==> src/rtl/mips_cpu_muldiv.sv <==
// mips_cpu_muldiv: multi-cycle MULT/MULTU/DIV/DIVU unit with HI/LO registers.
// Multiplies use a shift-add loop and divides use a restoring loop. Each takes
// 32 iterations followed by a sign-fixup cycle.
// Optional macro MIPS_CPU_MULDIV_FAST_MULT_EN switches multiplies to a
// single-cycle 64-bit multiplier. Divides are not affected by it.
module mips_cpu_muldiv (
  input  logic        clk,
  input  logic        reset,
  input  logic        start,
  input  logic [2:0]  op,
  input  logic [31:0] a,
  input  logic [31:0] b,
  output logic        busy,
  output logic        done,
  output logic [31:0] hi,
  output logic [31:0] lo
);
  localparam logic [2:0] OP_MULT = 3'd1, OP_MULTU = 3'd2, OP_DIV = 3'd3,
                         OP_DIVU = 3'd4, OP_MTHI  = 3'd5, OP_MTLO = 3'd6;

  typedef enum logic [1:0] {S_IDLE, S_CALC, S_FINISH} state_t;
  state_t state_q, state_d;

  logic [4:0]  cnt_q, cnt_d;
  // Mul: {partial product, multiplier}. Div: {remainder, dividend/quotient}.
  logic [63:0] acc_q, acc_d;
  logic [31:0] opb_q, opb_d;     // multiplicand or divisor magnitude
  logic [31:0] araw_q, araw_d;   // raw dividend, returned in HI on divide-by-zero
  logic        is_div_q, is_div_d;
  logic        neg_p_q, neg_p_d; // negate product / quotient
  logic        neg_r_q, neg_r_d; // negate remainder
  logic        dbz_q, dbz_d;
  logic [31:0] hi_q, hi_d, lo_q, lo_d;
  logic        done_q, done_d;

  logic        op_mul, op_div, op_sgn;
  logic [31:0] abs_a, abs_b;
  logic [32:0] msum, rsh, dtr;
  logic        qbit;

  assign op_mul = (op == OP_MULT) || (op == OP_MULTU);
  assign op_div = (op == OP_DIV)  || (op == OP_DIVU);
  assign op_sgn = (op == OP_MULT) || (op == OP_DIV);
  assign abs_a  = (op_sgn && a[31]) ? -a : a;
  assign abs_b  = (op_sgn && b[31]) ? -b : b;

  // One shift-add step and one restoring-divide step, from the current acc.
  assign msum = {1'b0, acc_q[63:32]} + {1'b0, opb_q};
  assign rsh  = acc_q[63:31];
  assign dtr  = rsh - {1'b0, opb_q};
  assign qbit = ~dtr[32];

`ifdef MIPS_CPU_MULDIV_FAST_MULT_EN
  logic [63:0] sprod, uprod;
  assign sprod = {{32{a[31]}}, a} * {{32{b[31]}}, b};
  assign uprod = {32'b0, a} * {32'b0, b};
`endif

  assign busy = (state_q != S_IDLE);
  assign done = done_q;
  assign hi   = hi_q;
  assign lo   = lo_q;

  // State register.
  always_ff @(posedge clk) begin
    if (reset) state_q <= S_IDLE;
    else       state_q <= state_d;
  end

  // Datapath and result registers.
  always_ff @(posedge clk) begin
    if (reset) begin
      cnt_q <= '0; acc_q <= '0; opb_q <= '0; araw_q <= '0;
      is_div_q <= 1'b0; neg_p_q <= 1'b0; neg_r_q <= 1'b0; dbz_q <= 1'b0;
      hi_q <= '0; lo_q <= '0; done_q <= 1'b0;
    end else begin
      cnt_q <= cnt_d; acc_q <= acc_d; opb_q <= opb_d; araw_q <= araw_d;
      is_div_q <= is_div_d; neg_p_q <= neg_p_d; neg_r_q <= neg_r_d; dbz_q <= dbz_d;
      hi_q <= hi_d; lo_q <= lo_d; done_q <= done_d;
    end
  end

  // Next-state, iteration and HI/LO write logic.
  always_comb begin
    state_d  = state_q;
    cnt_d    = cnt_q;
    acc_d    = acc_q;
    opb_d    = opb_q;
    araw_d   = araw_q;
    is_div_d = is_div_q;
    neg_p_d  = neg_p_q;
    neg_r_d  = neg_r_q;
    dbz_d    = dbz_q;
    hi_d     = hi_q;
    lo_d     = lo_q;
    done_d   = 1'b0;
    case (state_q)
      S_IDLE: begin
        if (start) begin
          if (op_div) begin
            state_d  = S_CALC;
            cnt_d    = 5'd31;
            acc_d    = {32'b0, abs_a};
            opb_d    = abs_b;
            araw_d   = a;
            is_div_d = 1'b1;
            neg_p_d  = op_sgn && (a[31] ^ b[31]);
            neg_r_d  = op_sgn && a[31];
            dbz_d    = (b == 32'b0);
          end else if (op_mul) begin
`ifdef MIPS_CPU_MULDIV_FAST_MULT_EN
            {hi_d, lo_d} = (op == OP_MULT) ? sprod : uprod;
            done_d       = 1'b1;
`else
            state_d  = S_CALC;
            cnt_d    = 5'd31;
            acc_d    = {32'b0, abs_b};
            opb_d    = abs_a;
            araw_d   = a;
            is_div_d = 1'b0;
            neg_p_d  = op_sgn && (a[31] ^ b[31]);
            neg_r_d  = 1'b0;
            dbz_d    = 1'b0;
`endif
          end else if (op == OP_MTHI) begin
            hi_d = a;
          end else if (op == OP_MTLO) begin
            lo_d = a;
          end
        end
      end
      S_CALC: begin
        if (is_div_q) acc_d = {(qbit ? dtr[31:0] : rsh[31:0]), acc_q[30:0], qbit};
        else          acc_d = acc_q[0] ? {msum, acc_q[31:1]} : {1'b0, acc_q[63:1]};
        cnt_d = cnt_q - 5'd1;
        if (cnt_q == 5'd0) state_d = S_FINISH;
      end
      S_FINISH: begin
        if (is_div_q) begin
          if (dbz_q) begin
            hi_d = araw_q;
            lo_d = 32'hFFFF_FFFF;
          end else begin
            lo_d = neg_p_q ? -acc_q[31:0]  : acc_q[31:0];
            hi_d = neg_r_q ? -acc_q[63:32] : acc_q[63:32];
          end
        end else begin
          {hi_d, lo_d} = neg_p_q ? -acc_q : acc_q;
        end
        done_d  = 1'b1;
        state_d = S_IDLE;
      end
      default: state_d = S_IDLE;
    endcase
  end
endmodule

==> config.mk <==
export PLATFORM = asap7
export DESIGN_NAME = mips_cpu_muldiv
export DESIGN_NICKNAME = d
export VERILOG_FILES = /design/src/rtl/mips_cpu_muldiv.sv
export SDC_FILE = /design/constraint.sdc
export NUM_CORES = 1
export LEC_CHECK = 0
export BUFFER_PORTS_ARGS = -buffer_cell BUFx2_ASAP7_75t_R
export CAP_MARGIN = 20
export CORE_ASPECT_RATIO = 0.7
export CORE_MARGIN = 1
export CORE_UTILIZATION = 30
export CORNER = BC
export DETAILED_ROUTE_END_ITERATION = 8
export PLACE_DENSITY_LB_ADDON = 0.05
export SETUP_SLACK_MARGIN = 20.0
export SLEW_MARGIN = 20
export SYNTH_ARGS = -nofsm -noshare
export SYNTH_HDL_FRONTEND = slang
export SYNTH_SLANG_ARGS = --single-unit
==> constraint.sdc <==
# times in ps, capacitances in fF
create_clock -name clk -period 395 [get_ports clk]
set_input_delay 39.5 -clock clk [delete_from_list [all_inputs] [get_ports clk]]
set_output_delay 39.5 -clock clk [all_outputs]
set_load 10 [all_outputs]
After elaboration in Yosys (flattened, before gate mapping)
Index checks and enable logic that the tools add are counted.
{"block": "op_classes", "addsub": 8, "n_eq_ne": 16, "mux": 47, "bitwise": 2, "n_reduce_logical": 18}
{"operator": "2-to-1 mux 32 bit", "count": 22}
{"operator": "2-to-1 mux 64 bit", "count": 6}
{"operator": "negator 32 bit", "count": 4}
{"operator": "one-hot mux 32 bit (2 select lines)", "count": 2}
{"operator": "one-hot mux 64 bit (2 select lines)", "count": 1}
{"operator": "negator 64 bit", "count": 1}
{"operator": "adder 32 x 32 -> 33 bit", "count": 1}
{"operator": "subtractor 33 x 32 -> 33 bit", "count": 1}
{"operator": "logical NOT 32 bit", "count": 1}
{"operator": "2-to-1 mux 5 bit", "count": 3}
{"operator": "!= test 2 bit (second input constant)", "count": 7}
{"operator": "one-hot mux 5 bit (2 select lines)", "count": 1}
{"operator": "== test 3 bit (second input constant)", "count": 3}
{"operator": "AND reduction 3 bit", "count": 3}
{"operator": "2-to-1 mux 2 bit", "count": 4}
{"operator": "nonzero test 2 bit", "count": 4}
{"operator": "2-to-1 mux 1 bit", "count": 7}
{"operator": "== test 3 x 2 -> 1 bit (second input constant)", "count": 2}
{"operator": "AND reduction 6 bit", "count": 1}
{"operator": "logical NOT 5 bit", "count": 1}
{"operator": "AND reduction 5 bit", "count": 1}
{"operator": "subtractor 5 x 1 -> 5 bit (second input constant)", "count": 1}
{"operator": "one-hot mux 2 bit (2 select lines)", "count": 1}
{"operator": "== test 3 x 1 -> 1 bit (second input constant)", "count": 1}
{"operator": "8 further kinds", "count": 12}
{"block": "totals", "regBits": 204, "in_bits": 70, "output_inout_bits": 66, "elab_cells": 103}

Logic depth before layout (Yosys ltp)
{"block": "depth", "depth_word": 8, "mapped_depth": 14, "mapped_depth_nobuf": 12}

Least setup slack after synthesis
Ideal clock, no wire load.
{"block": "synth_timing", "kind": "reg2reg", "start": "register acc_q[32]", "end": "register acc_q[57]", "setup_ps": 15.4, "arrival_time_ps": 345.0, "t_required_ps": 379.6, "setup_slack_ps": 34.7, "path_stages_with_launch": 15, "path_buffers": 2, "synth_period_minus_slack_ps": 360.3, "path_cell_list": "DFFHQNx1 > BUFx2 > NOR2x1 > FAx1 > MAJx2 > MAJx2 > OA211x2 > BUFx2 > OA211x2 > OA211x2 > OR3x1 > AND3x1 > OA21x2 > XNOR2x2 > AO221x1"}
{"block": "synth_via", "elab_chain_cells": 4, "word_cells_on_any_way": 6, "cone_classes": "2 x add/sub; 4 x mux"}
{"element": "from (decl)", "line": "26", "source": "logic [63:0] acc_q, acc_d;"}
{"element": "from (signal assigned)", "line": "73", "source": "cnt_q <= '0; acc_q <= '0; opb_q <= '0; araw_q <= '0;"}
{"element": "from (signal assigned)", "line": "77", "source": "cnt_q <= cnt_d; acc_q <= acc_d; opb_q <= opb_d; araw_q <= araw_d;"}
{"element": "subtractor 33 x 32 -> 33 bit / adder 32 x 32 -> 33 bit (equally long branches)", "line": "50, 48"}
{"element": "2-to-1 mux 32 bit / 2-to-1 mux 64 bit (equally long branches)", "line": "133, 134"}
{"element": "2-to-1 mux 64 bit (*)", "line": "133", "source": "if (is_div_q) acc_d = {(qbit ? dtr[31:0] : rsh[31:0]), acc_q[30:0], qbit};"}
{"element": "one-hot mux 64 bit (2 select lines) (*)", "line": "97", "source": "case (state_q)"}
Every way passes the cells marked *; elsewhere a longest branch is shown, timed or not.
A chain may end at the register's enable or synchronous reset.

Final worst setup path
{"block": "layout_timing", "start": "register acc_q[37]", "end": "register acc_q[60]"}
The elaborated chain is that of the path after synthesis.

==> impl_results.md <==
- CTS clk-pin slew, worst paths: 19 ps
- FF-to-FF Start: acc_q[37]$_SDFFE_PP0P_
- Flop2flop setup slack: 41 ps
- Fmax: 2820 MHz
- Critical path arrival: 418 ps
- Synth Area per Inst: 0.118 sq um
- Top post-synthesis cells by area: DFFHQNx1 (20%), XNOR2x2 (13%), AO21x1 (7.0%)
- Vias: 25600
- DR WL/cell: 4.01 um
- Row cnt: 97
- Cell taking the most area after synthesis: DFFHQNx1
- Worst Setup End Kind: register
- GRT Util Overall: 11.6%
- Clk_skew: 8.89 ps
- Setup TNS: 0 ps
- Post-synthesis adder-cell area fraction: 1.80%
- Pwr Total: 2.72 mW
- TritonCTS clock tree: built
- IO Count: 136
- Cell with the most instances after synthesis: AO21x1
- Final setup fails: 0
- Hold_ws: 4.83 ps
- Grt total ovfl: 0
- Critical Path Fanout Max: 20
- Routed WL: 11.4 mm
- Worst-Skew Late Latency: 71 ps
- Finished Core Util: 32.1%
- R2R cell count: 10
- ANT cells: 0
- Hold Path End: araw_q[15]$_SDFFE_PP0P_
- Slew Limit Fails: 0
- Share of the synthesized area in the top cell type: 19.8%
- Core area: 989 sq um
- Sequential fraction of the synthesis area: 19.8%
- Largest family of logic cells by synthesized area: compound AO/OA/AOI/OAI gates
- Detail Placement HPWL: 8.77 mm
- Final hold violation count: 0
- Post-synthesis compound-gate area fraction: 30.8%
- Violation count after the first detailed-route iteration: 614
- CTS root buf: BUFx8
- Maximum vdd drop: 3110 uV
- Final ANT Viol Nets: 0
- Max Buffers Root-to-Sink: 3
- Pin count of the biggest net entering global routing: 95
- Synthesized flop and latch total: 204
- Setup CP Type: register to register
- DIE HEIGHT: 28.5 um
- Reg-to-Reg End: acc_q[60]$_SDFFE_PP0P_
- Commonest cells post-synth: AO21x1 (241), XNOR2x2 (239), BUFx2 (228)
- Leakage: 235 nW
- Pwr/cell area: 8560 nW/um^2
- CP required: 459 ps
- Setup WS pre-CTS: 28.7 ps
- Placed Instances: 2808
- Hold Crit Class: input port to register
- Post-Syn Area: 300 sq um
- Number of synthesis warnings: 1
- Gpl congestion: 0.614
- Area share of xor/xnor cells in the synthesized design: 15.5%
- DRC: 0
- Status: completed
- Slew @ Worst Pin: 221 ps
- Starting density of the core: 30.3%
- Worst Hold Depth: 2
- Die width: 39.8 um
- Post-synth net total: 2608
- Number of buffers created by CTS: 14
- Share of cells above drive strength 1: 45.4%
- Max capacitance violation total: 0
- Final WS setup: 40.6 ps
- Sink Count: 204
- Syn-to-layout area delta: 5.82%
- Async set or reset register ratio after synthesis: 0%
- Fin cells: 2839
- Via density: 9.02
- HP Start: a[15]
- First-pass GRT wire length: 15.4 mm
- Post-placement cell area: 312 sq um
- Final min period: 354 ps
- Synth Instances: 2536
- Tcrit/Tclk final: 89.7%
- Nets: 2660
- Relative slew slack: 30.8%
- Synth cell types: 42
- PortBufs: 135
- Ys flop type: DFFHQNx1
- Full die area: 1130 sq um
- Final Cell Area: 317 sq um
- Post-synthesis simple-gate area fraction: 24.0%
- DRT Pass-1 Iters: 6
- H-tree levels: 1
- Fillers: 4751
- Vias in the first global route: 21000
- CP startpoint kind: register
- RSZ-0062 raised after global routing: no
report_power, final:
| group | total [mW] | internal, mW | switching, mW |
|---|---|---|---|
| Combinational | 1.10 | 0.530 | 0.572 |
| Clock | 0.673 | 0.341 | 0.332 |
| Sequential | 0.942 | 0.865 | 0.0765 |
| Total | 2.72 | 1.74 | 0.981 |
layout by cell type, fill, tap and decap left out, types with 4 or more instances in the layout:
cell / instances
NAND2x1: 157
AO21x1: 240
OAI21x1: 55
MAJx2: 38
AO32x1: 32
OAI22x1: 4
OR3x1: 103
XOR2x2: 48
OA31x2: 8
AOI21x1: 46
AND2x2: 179
OA21x2: 107
AO222x2: 10
NOR3x1: 4
AO221x1: 69
BUFx6f: 11
INVx1: 171
OR5x1: 8
NOR2x1: 110
BUFx2: 146
OA22x2: 12
OR4x1: 23
OA211x2: 153
AND3x1: 79
AND5x1: 17
AND4x1: 38
BUFx3: 112
XNOR2x2: 239
BUFx16f: 12
AO22x1: 14
AOI211x1: 35
DFFHQNx1: 202
AO31x2: 4
OR2x2: 75
area by class of cell:
type	count	area, sq um	area share, %
well taps	243	7.09	2.23
clock buffers	21	4.90	1.54
clock inverters	3	0.262	0.0827
repair buffers	265	21.8	6.85
inverters	173	7.60	2.39
multi-input cells	1930	216	68.2
flip-flops and latches	204	59.5	18.7
worst max-delay path: stages, from the launching register on:
cell and delay, ps:
DFFHQNx1 69, XNOR2x2 35, AND4x1 22, OA211x2 21, OR2x2 17, AND4x1 30
OA21x2 22, AO211x2 43, AND3x1 30, XNOR2x2 25, AO222x2 28
metal layers:
layer  GRT usage, %  routed length (um)
M2             32.5                5540
M3             19.5                4600
M4             3.88                1100
M5             1.08                 155
M6                0                   0
M7                0                   0
what timing repair did:
| item | 4_1_cts | 5_1_grt |
|---|---|---|
| setup buffers | 0 | 0 |
| hold endpoints to repair | 7 | 1 |
| hold buffers | 6 | 1 |
| resized for setup | 0 | 0 |
worst max-delay path by stage:
stage                           startpoint                endpoint  depth (start not counted)
finish              acc_q[37]$_SDFFE_PP0P_  acc_q[60]$_SDFFE_PP0P_                         10
global route        acc_q[36]$_SDFFE_PP0P_  acc_q[60]$_SDFFE_PP0P_                         10
CTS                 acc_q[37]$_SDFFE_PP0P_  acc_q[60]$_SDFFE_PP0P_                         10
detailed placement                    b[0]  acc_q[29]$_SDFFE_PP0P_                         11
global placement                      b[0]  acc_q[29]$_SDFFE_PP0P_                         11
floorplan           acc_q[32]$_SDFFE_PP0P_  acc_q[57]$_SDFFE_PP0P_                         14
cell families after synthesis:
family,after synthesis
fa+ha+maj,40
flops,204
compound gates,801
buf+inv,402
xor+xnor,289
simple gates,800
registers in the layout, indices dropped and copies added, names as in the netlist, 2 cells and up:
signal and cells:
hi 32, cnt_q 5, acc_q 64, state_q 2, lo 32, araw_q 32, opb_q 32
Note: power is estimated with default switching activity, not from simulation.
